==> src/rtl/fpga_bridge_pkg.sv <==
// Shared types for the AXI-Lite to APB bridge:
// FSM states, response codes and the captured transfer.
package fpga_bridge_pkg;

  typedef enum logic [1:0] {
    ST_IDLE,
    ST_SETUP,
    ST_ACCESS,
    ST_RESP
  } state_e;

  localparam logic [1:0] RESP_OKAY   = 2'b00;
  localparam logic [1:0] RESP_SLVERR = 2'b10;
  localparam logic [1:0] RESP_DECERR = 2'b11;

  typedef struct packed {
    logic        write;
    logic [31:0] addr;
    logic [31:0] data;
  } txn_t;

endpackage

==> src/rtl/fpga_axil_apb_bridge.sv <==
// AXI-Lite slave to APB master bridge, one transfer
// in flight, alternating write/read priority on contention.
module fpga_axil_apb_bridge
  import fpga_bridge_pkg::*;
#(
  parameter int unsigned TIMEOUT_CYC = 255
) (
  input  logic        core_clk,
  input  logic        rst_b,
  input  logic [31:0] s_axil_awaddr,
  input  logic        s_axil_awvalid,
  output logic        s_axil_awready,
  input  logic [31:0] s_axil_wdata,
  input  logic        s_axil_wvalid,
  output logic        s_axil_wready,
  output logic [1:0]  s_axil_bresp,
  output logic        s_axil_bvalid,
  input  logic        s_axil_bready,
  input  logic [31:0] s_axil_araddr,
  input  logic        s_axil_arvalid,
  output logic        s_axil_arready,
  output logic [31:0] s_axil_rdata,
  output logic [1:0]  s_axil_rresp,
  output logic        s_axil_rvalid,
  input  logic        s_axil_rready,
  output logic [31:0] m_apb_paddr,
  output logic        m_apb_psel,
  output logic        m_apb_penable,
  output logic        m_apb_pwrite,
  output logic [31:0] m_apb_pwdata,
  input  logic [31:0] m_apb_prdata,
  input  logic        m_apb_pready,
  input  logic        m_apb_pslverr
);

  localparam int unsigned CW =
    (TIMEOUT_CYC > 0) ? $clog2(TIMEOUT_CYC + 1) : 1;
  localparam logic [CW-1:0] TO_VAL = CW'(TIMEOUT_CYC);
  localparam logic [31:0] WORD_MASK = 32'hFFFF_FFFC;

  state_e        state_q, state_d;
  txn_t          txn_q;
  logic          wr_first_q;
  logic [CW-1:0] cnt_q;
  logic [1:0]    resp_q;
  logic [31:0]   rdata_q;

  logic wr_ok, rd_ok, contest;
  logic grant_wr, grant_rd;
  logic timeout, finish, resp_ack;

  always_comb begin
    wr_ok    = s_axil_awvalid & s_axil_wvalid;
    rd_ok    = s_axil_arvalid;
    contest  = wr_ok & rd_ok;
    grant_wr = (state_q == ST_IDLE) & wr_ok
             & (~rd_ok | wr_first_q);
    grant_rd = (state_q == ST_IDLE) & rd_ok
             & (~wr_ok | ~wr_first_q);
    timeout  = (TIMEOUT_CYC != 0) & (cnt_q == TO_VAL)
             & ~m_apb_pready;
    finish   = (state_q == ST_ACCESS)
             & (m_apb_pready | timeout);
    resp_ack = txn_q.write ? s_axil_bready
                           : s_axil_rready;
    state_d  = state_q;
    unique case (state_q)
      ST_IDLE:
        if (grant_wr | grant_rd) state_d = ST_SETUP;
      ST_SETUP:
        state_d = ST_ACCESS;
      ST_ACCESS:
        if (finish) state_d = ST_RESP;
      ST_RESP:
        if (resp_ack) state_d = ST_IDLE;
      default:
        state_d = ST_IDLE;
    endcase
  end

  always_ff @(posedge core_clk or negedge rst_b) begin
    if (!rst_b) begin
      state_q <= ST_IDLE;
    end else begin
      state_q <= state_d;
    end
  end

  always_ff @(posedge core_clk or negedge rst_b) begin
    if (!rst_b) begin
      txn_q      <= '0;
      wr_first_q <= 1'b1;
      cnt_q      <= '0;
      resp_q     <= RESP_OKAY;
      rdata_q    <= '0;
    end else begin
      if (grant_wr) begin
        txn_q.write <= 1'b1;
        txn_q.addr  <= s_axil_awaddr & WORD_MASK;
        txn_q.data  <= s_axil_wdata;
      end else if (grant_rd) begin
        txn_q.write <= 1'b0;
        txn_q.addr  <= s_axil_araddr & WORD_MASK;
        txn_q.data  <= '0;
      end
      if ((grant_wr | grant_rd) & contest) begin
        wr_first_q <= ~wr_first_q;
      end
      if (state_q == ST_SETUP) begin
        cnt_q <= '0;
      end else if (state_q == ST_ACCESS && cnt_q != '1) begin
        cnt_q <= cnt_q + 1'b1;
      end
      // pready beats a same-cycle timeout
      if (finish) begin
        if (!m_apb_pready) begin
          resp_q <= RESP_DECERR;
        end else if (m_apb_pslverr) begin
          resp_q <= RESP_SLVERR;
        end else begin
          resp_q <= RESP_OKAY;
        end
        rdata_q <= (m_apb_pready & ~txn_q.write)
                 ? m_apb_prdata : '0;
      end
    end
  end

  assign s_axil_awready = rst_b & grant_wr;
  assign s_axil_wready  = rst_b & grant_wr;
  assign s_axil_arready = rst_b & grant_rd;
  assign s_axil_bvalid  = (state_q == ST_RESP) & txn_q.write;
  assign s_axil_rvalid  = (state_q == ST_RESP) & ~txn_q.write;
  assign s_axil_bresp   = resp_q;
  assign s_axil_rresp   = resp_q;
  assign s_axil_rdata   = rdata_q;
  assign m_apb_paddr    = txn_q.addr;
  assign m_apb_psel     = (state_q == ST_SETUP)
                        | (state_q == ST_ACCESS);
  assign m_apb_penable  = (state_q == ST_ACCESS);
  assign m_apb_pwrite   = txn_q.write;
  assign m_apb_pwdata   = txn_q.data;

endmodule

==> config.mk <==
export PLATFORM = asap7
export DESIGN_NAME = fpga_axil_apb_bridge
export DESIGN_NICKNAME = d
export VERILOG_FILES = /design/src/rtl/fpga_bridge_pkg.sv /design/src/rtl/fpga_axil_apb_bridge.sv
export SDC_FILE = /design/constraint.sdc
export NUM_CORES = 1
export LEC_CHECK = 0
export ABC_AREA = 1
export BUFFER_PORTS_ARGS = -buffer_cell BUFx4_ASAP7_75t_R
export CAP_MARGIN = 5
export CORE_UTILIZATION = 54
export CORNER = TC
export CTS_CLUSTER_DIAMETER = 8
export DETAILED_ROUTE_END_ITERATION = 10
export PLACE_DENSITY = 0.86
export RECOVER_POWER = 100
export REMOVE_ABC_BUFFERS = 1
export SYNTH_ARGS = -nofsm -noshare
export SYNTH_HDL_FRONTEND = slang
export SYNTH_SLANG_ARGS = --single-unit
==> constraint.sdc <==
# times in ps, capacitances in fF
create_clock -name core_clk -period 559 [get_ports core_clk]
set_clock_uncertainty 5 [all_clocks]
set_input_delay 55.9 -clock core_clk [delete_from_list [all_inputs] [get_ports core_clk]]
set_output_delay 55.9 -clock core_clk [all_outputs]
set_load 5 [all_outputs]
==> asap7_excerpts/config.mk <==
# From asap7/config.mk (excerpt)
# A value set with ?= is a default, which the design's own settings replace.
export DONT_USE_CELLS          = *x1p*_ASAP7* *xp*_ASAP7*
export DONT_USE_CELLS          += SDF* ICG*
export IO_PLACER_H             ?= M4
export IO_PLACER_V             ?= M5
export PLACE_DENSITY ?= 0.60
export MIN_ROUTING_LAYER       ?= M2
export MIN_CLK_ROUTING_LAYER   ?= M4
export MAX_ROUTING_LAYER       ?= M7
==> asap7_excerpts/tech.lef <==
# From asap7/lef/asap7_tech_1x_201209.lef (excerpt)
LAYER M2
  TYPE ROUTING ;
  DIRECTION HORIZONTAL ;
  WIDTH 0.018 ;
  PITCH 0.045 0.036 ;
END M2
LAYER M3
  TYPE ROUTING ;
  DIRECTION VERTICAL ;
  PITCH 0.036 ;
  WIDTH 0.018 ;
END M3
LAYER M4
  TYPE ROUTING ;
  DIRECTION HORIZONTAL ;
  PITCH 0.048 ;
  WIDTH 0.024 ;
END M4
LAYER M5
  TYPE ROUTING ;
  DIRECTION VERTICAL ;
  PITCH 0.048 ;
  WIDTH 0.024 ;
END M5
LAYER M6
  TYPE ROUTING ;
  DIRECTION HORIZONTAL ;
  PITCH 0.064 ;
  WIDTH 0.032 ;
END M6
LAYER M7
  TYPE ROUTING ;
  DIRECTION VERTICAL ;
  PITCH 0.064 ;
  WIDTH 0.032 ;
  TYPE ROUTING ;
  DIRECTION VERTICAL ;
END M7
# From asap7/lef/asap7sc7p5t_28_R_1x_220121a.lef (excerpt)
SITE asap7sc7p5t
  CLASS CORE ;
  SIZE 0.054 BY 0.270 ;
END asap7sc7p5t
==> asap7_excerpts/setRC.tcl <==
# From asap7/setRC.tcl (excerpt)
# Resistance in kohm and capacitance in fF, per um of wire. Final timing uses extracted values instead.
set_layer_rc -layer M2 -resistance 4.62311E-02 -capacitance 1.84542E-01
set_layer_rc -layer M3 -resistance 3.63251E-02 -capacitance 1.53955E-01
set_layer_rc -layer M4 -resistance 2.03083E-02 -capacitance 1.89434E-01
set_layer_rc -layer M5 -resistance 1.93005E-02 -capacitance 1.71593E-01
set_layer_rc -layer M6 -resistance 1.18619E-02 -capacitance 1.76146E-01
set_layer_rc -layer M7 -resistance 1.25311E-02 -capacitance 1.47030E-01
set_wire_rc -signal -resistance 3.23151E-02 -capacitance 1.73323E-01
set_wire_rc -clock -resistance 5.13971E-02 -capacitance 1.44549E-01
==> asap7_excerpts/cells.lib <==
/* Parts of the Liberty data used for synthesis and timing (excerpt, values as in the source).
   Cells: for some kinds of gate, the type with the most instances after synthesis (run 1). It also
   covers part of the worst setup path after synthesis (run 1). Some of that path's arcs have their
   delay table, in full. Units and nominal conditions, the same in each file, are given once. Other
   cells, attributes and tables are omitted. */
/* asap7/lib/NLDM/asap7sc7p5t_AO_RVT_TT_nldm_211120.lib.gz */
library (asap7sc7p5t_AO_RVT_TT_nldm_211120) {
  delay_model : table_lookup;
  capacitive_load_unit (1,ff);
  leakage_power_unit : "1pW";
  time_unit : "1ps";
  voltage_unit : "1V";
  nom_temperature : 25;
  nom_voltage : 0.7;
  operating_conditions (PVT_0P7V_25C) {
    process : 1;
    temperature : 25;
    voltage : 0.7;
  }
  cell (AO21x1_ASAP7_75t_R) {
    area : 0.08748;
    leakage_power () {
      value : 121.333;
    }
    pin (Y) {
      direction : output;
      function : "(A1 * A2) + (B)";
      max_capacitance : 46.08;
    }
    pin (A1) {
      direction : input;
      capacitance : 0.556025;
    }
    pin (A2) {
      direction : input;
      capacitance : 0.57002;
    }
    pin (B) {
      direction : input;
      capacitance : 0.570737;
    }
  }
}
/* asap7/lib/NLDM/asap7sc7p5t_INVBUF_RVT_TT_nldm_220122.lib.gz */
library (asap7sc7p5t_INVBUF_RVT_TT_nldm_211120) {
  lu_table_template (delay_template_7x7_x1) {
    variable_1 : input_net_transition;
    variable_2 : total_output_net_capacitance;
  }
  cell (INVx1_ASAP7_75t_R) {
    area : 0.04374;
    leakage_power () {
      value : 51.1588;
    }
    pin (Y) {
      direction : output;
      function : "!A";
      max_capacitance : 46.08;
    }
    pin (A) {
      direction : input;
      capacitance : 0.619928;
    }
  }
  cell (INVx2_ASAP7_75t_R) {
    area : 0.05832;
    pin (Y) {
      direction : output;
      function : "!A";
      max_capacitance : 92.16;
      timing () {
        related_pin : "A";
        timing_sense : negative_unate;
        timing_type : combinational;
        cell_rise (delay_template_7x7_x1) {
          index_1 ("5, 10, 20, 40, 80, 160, 320");
          index_2 ("1.44, 2.88, 5.76, 11.52, 23.04, 46.08, 92.16");
          values ( \
            "6.49347, 9.41474, 15.2047, 26.5584, 49.3146, 94.8683, 185.85", \
            "8.27935, 11.1874, 16.9408, 28.3718, 51.0889, 96.5722, 187.521", \
            "11.0707, 14.8192, 20.7805, 32.1129, 54.7735, 100.292, 191.147", \
            "14.8689, 20.0835, 27.8112, 39.6002, 62.1793, 107.58, 198.812", \
            "20.0249, 27.2426, 38.1003, 53.869, 77.4781, 122.866, 213.88", \
            "27.0267, 36.9854, 52.263, 74.0819, 105.708, 153.744, 243.782", \
            "36.7686, 50.5268, 71.2707, 101.886, 145.512, 209.626, 305.512" \
          );
        }
      }
    }
    pin (A) {
      direction : input;
      capacitance : 1.19281;
    }
  }
}
/* asap7/lib/NLDM/asap7sc7p5t_OA_RVT_TT_nldm_211120.lib.gz */
library (asap7sc7p5t_OA_RVT_TT_nldm_211120) {
  cell (OAI21x1_ASAP7_75t_R) {
    area : 0.11664;
    leakage_power () {
      value : 140.085;
    }
    pin (Y) {
      direction : output;
      function : "(!A1 * !A2) + (!B)";
      max_capacitance : 46.08;
    }
    pin (A1) {
      direction : input;
      capacitance : 1.1124;
    }
    pin (A2) {
      direction : input;
      capacitance : 0.952497;
    }
    pin (B) {
      direction : input;
      capacitance : 1.25069;
    }
  }
}
/* asap7/lib/NLDM/asap7sc7p5t_SEQ_RVT_TT_nldm_220123.lib */
library (asap7sc7p5t_SEQ_RVT_TT_nldm_220123) {
  cell (DFFASRHQNx1_ASAP7_75t_R) {
    area : 0.37908;
    leakage_power () {
      value : 288.555;
    }
    pin (QN) {
      direction : output;
      function : "IQN";
      max_capacitance : 46.08;
    }
    pin (CLK) {
      direction : input;
      capacitance : 0.462899;
    }
    pin (D) {
      direction : input;
      capacitance : 0.561679;
    }
    pin (RESETN) {
      direction : input;
      capacitance : 0.73979;
    }
    pin (SETN) {
      direction : input;
      capacitance : 1.07945;
    }
    ff (IQN,IQNN) {
      clear : "!SETN";
      clocked_on : "CLK";
      next_state : "!D";
      preset : "!RESETN";
    }
  }
}
/* asap7/lib/NLDM/asap7sc7p5t_SIMPLE_RVT_TT_nldm_211120.lib.gz */
library (asap7sc7p5t_SIMPLE_RVT_TT_nldm_211120) {
  lu_table_template (delay_template_7x7_x1) {
    variable_1 : input_net_transition;
    variable_2 : total_output_net_capacitance;
  }
  cell (NOR2x1_ASAP7_75t_R) {
    area : 0.08748;
    leakage_power () {
      value : 82.0628;
    }
    pin (Y) {
      direction : output;
      function : "(!A * !B)";
      max_capacitance : 46.08;
    }
    pin (A) {
      direction : input;
      capacitance : 1.00136;
    }
    pin (B) {
      direction : input;
      capacitance : 1.01718;
    }
  }
  cell (NOR2x2_ASAP7_75t_R) {
    area : 0.1458;
    pin (Y) {
      direction : output;
      function : "(!A * !B)";
      max_capacitance : 92.16;
      timing () {
        related_pin : "B";
        timing_sense : negative_unate;
        timing_type : combinational;
        cell_fall (delay_template_7x7_x1) {
          index_1 ("5, 10, 20, 40, 80, 160, 320");
          index_2 ("1.44, 2.88, 5.76, 11.52, 23.04, 46.08, 92.16");
          values ( \
            "7.57852, 10.0167, 14.8267, 24.2517, 43.0262, 80.4816, 155.398", \
            "9.17407, 11.6296, 16.5004, 25.9813, 44.7766, 82.1907, 157.094", \
            "11.8038, 14.945, 20.0166, 29.4381, 48.2054, 85.619, 160.568", \
            "15.4181, 19.7415, 26.3428, 36.6075, 55.2911, 92.6431, 167.442", \
            "20.3562, 26.1443, 35.2838, 48.8873, 69.9344, 107.437, 181.927", \
            "27.1927, 35.0518, 47.4939, 66.1956, 94.2054, 136.107, 210.979", \
            "36.7279, 47.3142, 63.9741, 89.743, 127.333, 184.934, 269.099" \
          );
        }
      }
    }
    pin (A) {
      direction : input;
      capacitance : 1.93079;
    }
    pin (B) {
      direction : input;
      capacitance : 2.05083;
    }
  }
}
# == The excerpt's cells in the synthesized netlist (run 1) ==
# synth_cell_usage
lib_cell,n,area_um2
INVx1,111,4.855
DFFASRHQNx1,108,40.941
OAI21x1,41,4.782
NOR2x1,38,3.324
AO21x1,35,3.062
INVx2,4,0.233
NOR2x2,3,0.437
types not in the excerpt (20),174,20.252
total,514,77.886

# == Worst setup path after synthesis (run 1), arc by arc ==
# No wires, ideal clock.
# synth_launch
path_kind,register to register
launch_clk_at_ps,0.0
# synth_arcs
lib_cell,pins,edge_in_out,input_transition_ps,fanout,load_fF,arc_delay_ps,out_arrival_ps
DFFASRHQNx1,CLK to QN,rise to fall,0.0,4,5.27,76.7,76.7
INVx2,A to Y,fall to rise,53.4,3,3.61,24.7,101.4
NOR2x2,B to Y,rise to fall,28.7,10,6.81,24.5,125.9
INVx2,A to Y,fall to rise,40.5,4,3.59,22.1,148.0
AOI21x1,B to Y,rise to fall,25.6,8,8.23,32.6,180.6
AO21x1,B to Y,fall to fall,57.0,1,0.63,31.2,211.8
BUFx3,A to Y,fall to fall,10.7,7,6.67,25.6,237.4
OAI21x1,A2 to Y,fall to rise,19.4,1,0.56,13.4,250.7
# synth_capture
t_arrival_ps,250.7
required_time_ps,525.4
setup_slack_ps,274.7

==> results of run 1 <==
-- how the worst max path moves through the flow --
stage	startpoint	end	slack [ps]	cells past startpoint
3_3_place_gp	state_q[0]$_DFFE_PN0P_	s_axil_rdata[15]$_DFFE_PN0P_	172	5
5_1_grt	state_q[0]$_DFFE_PN0P_	m_apb_psel	69	6
4_1_cts	state_q[0]$_DFFE_PN0P_	m_apb_psel	147	6
6_report	state_q[0]$_DFFE_PN0P_	m_apb_psel	89	6
2_1_floorplan	state_q[1]$_DFFE_PN0P_	m_apb_pwdata[0]$_DFFE_PN0P_	0.4	6
3_5_place_dp	state_q[1]$_DFFE_PN0P_	m_apb_pwdata[0]$_DFFE_PN0P_	178	6
-- routing by layer --
metal	vias up	global-route usage, %
M4	150	4.19
M3	557	21.8
M5	0	6.28
M7	-	0
M6	0	0
M2	3247	24.6
M1	2224	-
-- power by group --
part | leakage [nW] | internal [W] | switching (W)
clock | 2.41 | 0.0000594 | 0.0000723
sequential | 17.5 | 0.000372 | 0.0000555
combinational | 58.8 | 0.000321 | 0.000454
-- metrics by stage --
step,cells,total power (W),worst slack [ps]
floorplan,586,0.000946,0.369
global placement,917,0.00121,172
detailed placement,918,0.00122,178
CTS,934,0.00135,147
global route,935,0.00138,68.9
finish,935,0.00133,88.6
-- cells in the mapped netlist --
| cell type | instances |
|---|---|
| INVx1 | 111 |
| DFFASRHQNx1 | 108 |
| OAI21x1 | 41 |
| NOR2x1 | 38 |
| AO21x1 | 35 |
| AND4x1 | 32 |
| AO22x2 | 30 |
| OAI22x1 | 30 |
| BUFx2 | 22 |
| BUFx3 | 11 |
| NAND2x1 | 9 |
| AND2x2 | 7 |
| AOI21x1 | 5 |
| AND3x1 | 4 |
| INVx2 | 4 |
| NAND2x2 | 4 |
| NAND3x1 | 4 |
| XOR2x2 | 4 |
| AO22x1 | 3 |
| BUFx4f | 3 |
| NOR2x2 | 3 |
| AO31x2 | 1 |
| AOI211x1 | 1 |
| AOI22x1 | 1 |
| OR3x1 | 1 |
| TIEHIx1 | 1 |
| TIELOx1 | 1 |
-- kinds of logic after synthesis --
group,Yosys count,synth area share (%)
buffers and inverters,151,10.3
xor gates and xnor gates,4,0.824
other,2,0.112
AOI/OAI and AO/OA,147,23.3
DFF,108,52.6
and+or+nand+nor,102,13.0
-- state kept, by name, summed over array words and instances, names as in the netlist --
name / cells
state_q: 2
s_axil_bresp: 2
m_apb_paddr: 30
m_apb_pwrite: 1
cnt_q: 8
wr_first_q: 1
s_axil_rdata: 32
m_apb_pwdata: 32
-- critical path, delay by kind of cell (launching register included) --
family / cells / cell delay, ps
simple gates: 2 / 155
flops: 1 / 78
buf+inv: 4 / 107
-- area by class of cell --
class                      instances  area, sq um
clock buffer                      14         1.75
clock inverter                     2        0.160
fill                             707         33.3
inverter                         115         5.07
multi-input combinational        253         28.3
sequential                       108         40.9
tap                               88         2.57
tie                              110         4.81
timing repair buffer             245         24.9
-- what timing repair did --
item / 4_1_cts / 5_1_grt
hold buffers: 0 / 1
hold endpoints to repair: 0 / 3
setup buffers: 0 / 0
==> impl_metrics.py, run 1 <==
metrics = {
    "run_status": {
        "outcome": "complete, no violations",
    },
    "drt": {
        "dr_wl_m3_um": 852,
        "postRouteAntennaNets": 0,
        "route.top_layer_used": "M5",
        "m2_length_um": 570,
        "routed-wl-m4_um": 262,
        "routedWlPerCell_um": 1.97,
        "vias": 6178,
        "firstDrtPassIters": 4,
        "wl_um": 1840,
        "drtIter0Drc": 146,
        "via_per_inst": 6.61,
        "post-route-drc-count": 0,
    },
    "sta": {
        "whs_ps": 7.78,
        "fin_crit_sh_pct": 84.2,
        "relSlewSlack_pct": 1.48,
        "fin_setup_tns_ps": 0,
        "max_freq_mhz": 2130,
        "hold_viol": 0,
        "final_max_slew_viol_count": 0,
        "setup_viol": 0,
        "worst_slew_pin_slew_ps": 315,
        "rsz0062_at_grt": "false",
        "fin_crit_ps": 470,
    },
    "global_route": {
        "grt_pass1_vias": 5817,
        "grt_pass1_wl_um": 2900,
        "grt_max_degree": 64,
        "grt_overflow": 0,
        "grt_usage_pct": 11.5,
    },
    "synth": {
        "synth_top_cell_by_area": "DFFASRHQNx1",
        "postSynthAreaPerCell_sq_um": 0.152,
        "ys_warn_count": 1,
        "syn-cell-area_sq_um": 77.9,
        "synth_cells": 514,
        "synth_cell_types": 27,
        "synth_area_leaders": "DFFASRHQNx1, INVx1, OAI21x1",
        "ys_ff_latch": 108,
        "synth_top_area_share_pct": 52.6,
        "synth-seq-area-share_pct": 52.6,
    },
    "power_and_ir_drop": {
        "p_per_area_nw_per_um2": 12300,
        "peakVddDrop_mv": 3.45,
        "leakage_nw": 78.7,
    },
    "worst_setup_path": {
        "cp_max_fo": 37,
        "crit_chain": "INVx1, NOR2x1, INVx2, AND2x2, INVx1, BUFx4",
        "arrival_ps": 410,
        "end_kind": "primary output",
        "regToRegEndpoint": "s_axil_rdata[0]$_DFFE_PN0P_",
        "critPathKind": "reg -> out",
        "crit_required_ps": 498,
        "cp-start-kind": "flop",
        "cpMostUsedCell": "INVx1",
        "r2r_cells": 6,
        "critical-path-slowest-cell": "NOR2x1",
        "reg2reg_from": "state_q[0]$_DFFE_PN0P_",
        "critical_path.max_stage_delay_ps": 119,
        "rrSetupSlack_ps": 95,
    },
    "place": {
        "gp_congestion": 0.583,
        "numPortBuffers": 238,
        "dp_hpwl_um": 1410,
        "dpl_cell_area_sq_um": 107,
    },
    "clock_tree": {
        "cts_tree": "done",
        "ctsHtreeMaxLevel": 3,
        "cts_num_sinks": 108,
        "cts.path.max_buffers": 2,
        "numCtsBuffers": 9,
        "clk_latency_ps": 66,
        "cts_root_buf": "BUFx4",
        "cts_resized": 0,
        "clk_pin_slew_ps": 30,
    },
    "layout": {
        "syn_to_final_growth_pct": 39.3,
        "diodes": 0,
        "final_cell_area_sq_um": 109,
        "drive_gt1_share_pct": 34.2,
        "post-route-util_pct": 76.5,
        "layout.cells.most_common_list": "BUFx4, INVx1, DFFASRHQNx1, TIEHIx1, OAI21x1",
        "nNetsFinal": 979,
        "mostFrequentLayoutCell": "BUFx4",
    },
    "worst_hold_path": {
        "hp-class": "in -> reg",
        "hold_end": "m_apb_paddr[20]$_DFFE_PN0P_",
        "worstHoldStart": "s_axil_awaddr[20]",
        "worstHoldPathCells": 3,
    },
    "floorplan": {
        "rows": 44,
        "num_io_pins": 245,
        "initial_core_util_pct": 54.9,
        "fp.dieH_um": 14.0,
        "core_area_sq_um": 142,
        "die_area_sq_um": 196,
        "die_w_um": 14.0,
    },
    "job": {
        "drv_cap": 0,
    },
}
No activity file was read; power rests on OpenSTA's default activity.
==> run 2: changes to the inputs <==
- CORE_UTILIZATION: 54 -> 45
- PLACE_DENSITY: 0.86 -> 0.77
- clock period: 559 -> 380 ps (I/O delays scaled with it)
==> run 2 against run 1 <==
  * Register-to-register slack worse by 64 ps
  * Total power is 52% higher
  * Cell area grew 7.8%
  * Count of clock-buffer cells in the layout shrank 1
  * Via count is 6.4% higher
  * Combinational power is 59% higher
  * Hold slack lost 3.8 ps
  * Critical path depth grew 1
  * Non-clock buffer count increased by 113
  * Sequential cell count stayed put
  * Core utilization is 7.7 points lower
  * Worst setup slack lost 58 ps
==> impl_metrics.py, run 2 (synthesis gave the netlist of run 1 again) <==
metrics = {
    "clock_tree": {
        "cts.path.max_buffers": 2,
        "cts_tree": "done",
        "cts_num_sinks": 108,
        "ctsHtreeMaxLevel": 3,
        "cts_root_buf": "BUFx4",
        "clk_latency_ps": 66,
        "clk_pin_slew_ps": 30,
        "numCtsBuffers": 9,
    },
    "sta": {
        "setup_viol": 0,
        "whs_ps": 3.96,
        "hold_viol": 0,
        "max_freq_mhz": 2860,
        "rsz0062_at_grt": "false",
        "final_max_slew_viol_count": 0,
        "worst_slew_pin_slew_ps": 317,
        "fin_setup_tns_ps": 0,
        "fin_crit_sh_pct": 91.9,
        "relSlewSlack_pct": 1.03,
        "fin_crit_ps": 349,
    },
    "place": {
        "dpl_cell_area_sq_um": 108,
        "gp_congestion": 0.559,
        "dp_hpwl_um": 1440,
        "numPortBuffers": 238,
    },
    "layout": {
        "final_cell_area_sq_um": 117,
        "nNetsFinal": 1092,
        "mostFrequentLayoutCell": "BUFx4",
        "layout.cells.most_common_list": "BUFx4, BUFx2, INVx1",
        "drive_gt1_share_pct": 42.2,
        "syn_to_final_growth_pct": 50.2,
        "diodes": 0,
    },
    "run_status": {
        "outcome": "complete, no violations",
    },
    "power_and_ir_drop": {
        "pwr-share-comb_pct": 60.3,
        "swShare_pct": 43.5,
        "leakage_nw": 87.2,
        "peakVddDrop_mv": 3.96,
        "p_seq_share_pct": 31.2,
        "clockPowerShare_pct": 8.5,
        "p_per_area_nw_per_um2": 17400,
        "power.switching_w": 0.000885,
        "p_int_w": 0.00115,
    },
    "floorplan": {
        "num_io_pins": 245,
        "die_w_um": 15.2,
        "rows": 48,
        "fp.dieH_um": 15.2,
        "initial_core_util_pct": 45.8,
        "core_area_sq_um": 170,
        "die_area_sq_um": 230,
    },
    "worst_setup_path": {
        "cp-start-kind": "flop",
        "startpoint": "state_q[1]$_DFFE_PN0P_",
        "arrival_ps": 393,
        "r2r_cells": 7,
        "rrSetupSlack_ps": 31,
        "cp-endpoint": "m_apb_paddr[27]$_DFFE_PN0P_",
        "critical_path.max_stage_delay_ps": 91,
        "cp_max_fo": 31,
        "reg2reg_from": "state_q[1]$_DFFE_PN0P_",
        "end_kind": "flop",
        "critical-path-slowest-cell": "DFFASRHQNx1",
        "regToRegEndpoint": "m_apb_paddr[27]$_DFFE_PN0P_",
        "critPathKind": "reg -> reg",
        "crit_chain": "NAND2x2, NOR2x1, NAND2x2, BUFx3, NOR2x1, OAI22x1, BUFx2",
        "crit_required_ps": 424,
    },
    "global_route": {
        "grt_pass1_vias": 6490,
        "grt_max_degree": 74,
        "grt_usage_pct": 10.5,
        "grt_overflow": 0,
        "grt_pass1_wl_um": 3130,
    },
    "drt": {
        "vias": 6574,
        "postRouteAntennaNets": 0,
        "post-route-drc-count": 0,
        "routedWlPerCell_um": 1.87,
        "firstDrtPassIters": 5,
        "via_per_inst": 6.23,
        "drtIter0Drc": 141,
        "wl_um": 1980,
    },
    "job": {
        "drv_cap": 0,
    },
    "worst_hold_path": {
        "hp-class": "in -> reg",
    },
}
==> run 2: what timing repair did <==
action	in CTS	in global routing
setup endpoints to repair	0	0
hold endpoints to repair	98	11
setup buffers	0	0
hold buffers	97	11
resized for setup	0	0
==> run 2: how the worst min path moves through the flow <==
| stage | depth (start not counted) | endpoint | from | slack [ps] |
|---|---|---|---|---|
| 2_1_floorplan | 0 | wr_first_q$_DFFE_PN1P_ | rst_b | 6 |
| 3_3_place_gp | 1 | cnt_q[2]$_DFFE_PN0P_ | cnt_q[2]$_DFFE_PN0P_ | 51 |
| 3_5_place_dp | 1 | cnt_q[2]$_DFFE_PN0P_ | cnt_q[2]$_DFFE_PN0P_ | 52 |
| 4_1_cts | 3 | s_axil_rdata[15]$_DFFE_PN0P_ | m_apb_prdata[15] | 0.9 |
| 5_1_grt | 3 | s_axil_rdata[26]$_DFFE_PN0P_ | m_apb_prdata[26] | 0.1 |
| 6_report | 3 | s_axil_rdata[25]$_DFFE_PN0P_ | m_apb_prdata[25] | 4 |
==> run 2: per-layer routing <==
metal / vias to the layer above / track usage (%) / wire length [um]
M5: 0 / 4.83 / 132
M6: 0 / 0 / 0
M3: 527 / 20.5 / 937
M4: 130 / 3.62 / 257
M7: - / 0 / 0
M2: 3467 / 22.8 / 648
M1: 2450 / - / -
==> run 2: cell type report <==
class | instances | area [sq um]
Inverter | 115 | 5.06
Tap cell | 96 | 2.80
Tie cell | 110 | 4.81
Fill cell | 820 | 53.1
Clock inverter | 3 | 0.248
Timing Repair Buffer | 358 | 33.4
Sequential cell | 108 | 40.9
Clock buffer | 13 | 1.34
Multi-Input combinational cell | 253 | 28.4
==> run 2: critical path: cells and delay by family, from the launching register on <==
family          cells  cell delay [ps]
simple gates        4              113
flops               1               91
buf+inv             2               84
compound gates      1               18
==> run 2: through the flow <==
| step | setup WS, ps | instances | power, W | util [%] |
|---|---|---|---|---|
| after floorplan | -179 | 586 | 0.00139 | - |
| after global placement | 63.4 | 932 | 0.00179 | 63.6 |
| after detailed placement | 57.2 | 932 | 0.00181 | 63.6 |
| after CTS | 37.2 | 1045 | 0.00205 | 68.7 |
| after global routing | 15.4 | 1056 | 0.00209 | 68.8 |
| final | 30.7 | 1056 | 0.00203 | 68.8 |
==> run 2: power groups by stage <==
stage | Sequential, W | Clock, W | Combinational (W)
2_1_floorplan | 0.000642 | 0 | 0.000749
4_1_cts | 0.000633 | 0.000175 | 0.00124
6_report | 0.000633 | 0.000174 | 0.00123
3_5_place_dp | 0.000643 | 0 | 0.00116
5_1_grt | 0.000640 | 0.000185 | 0.00127
3_3_place_gp | 0.000641 | 0 | 0.00115
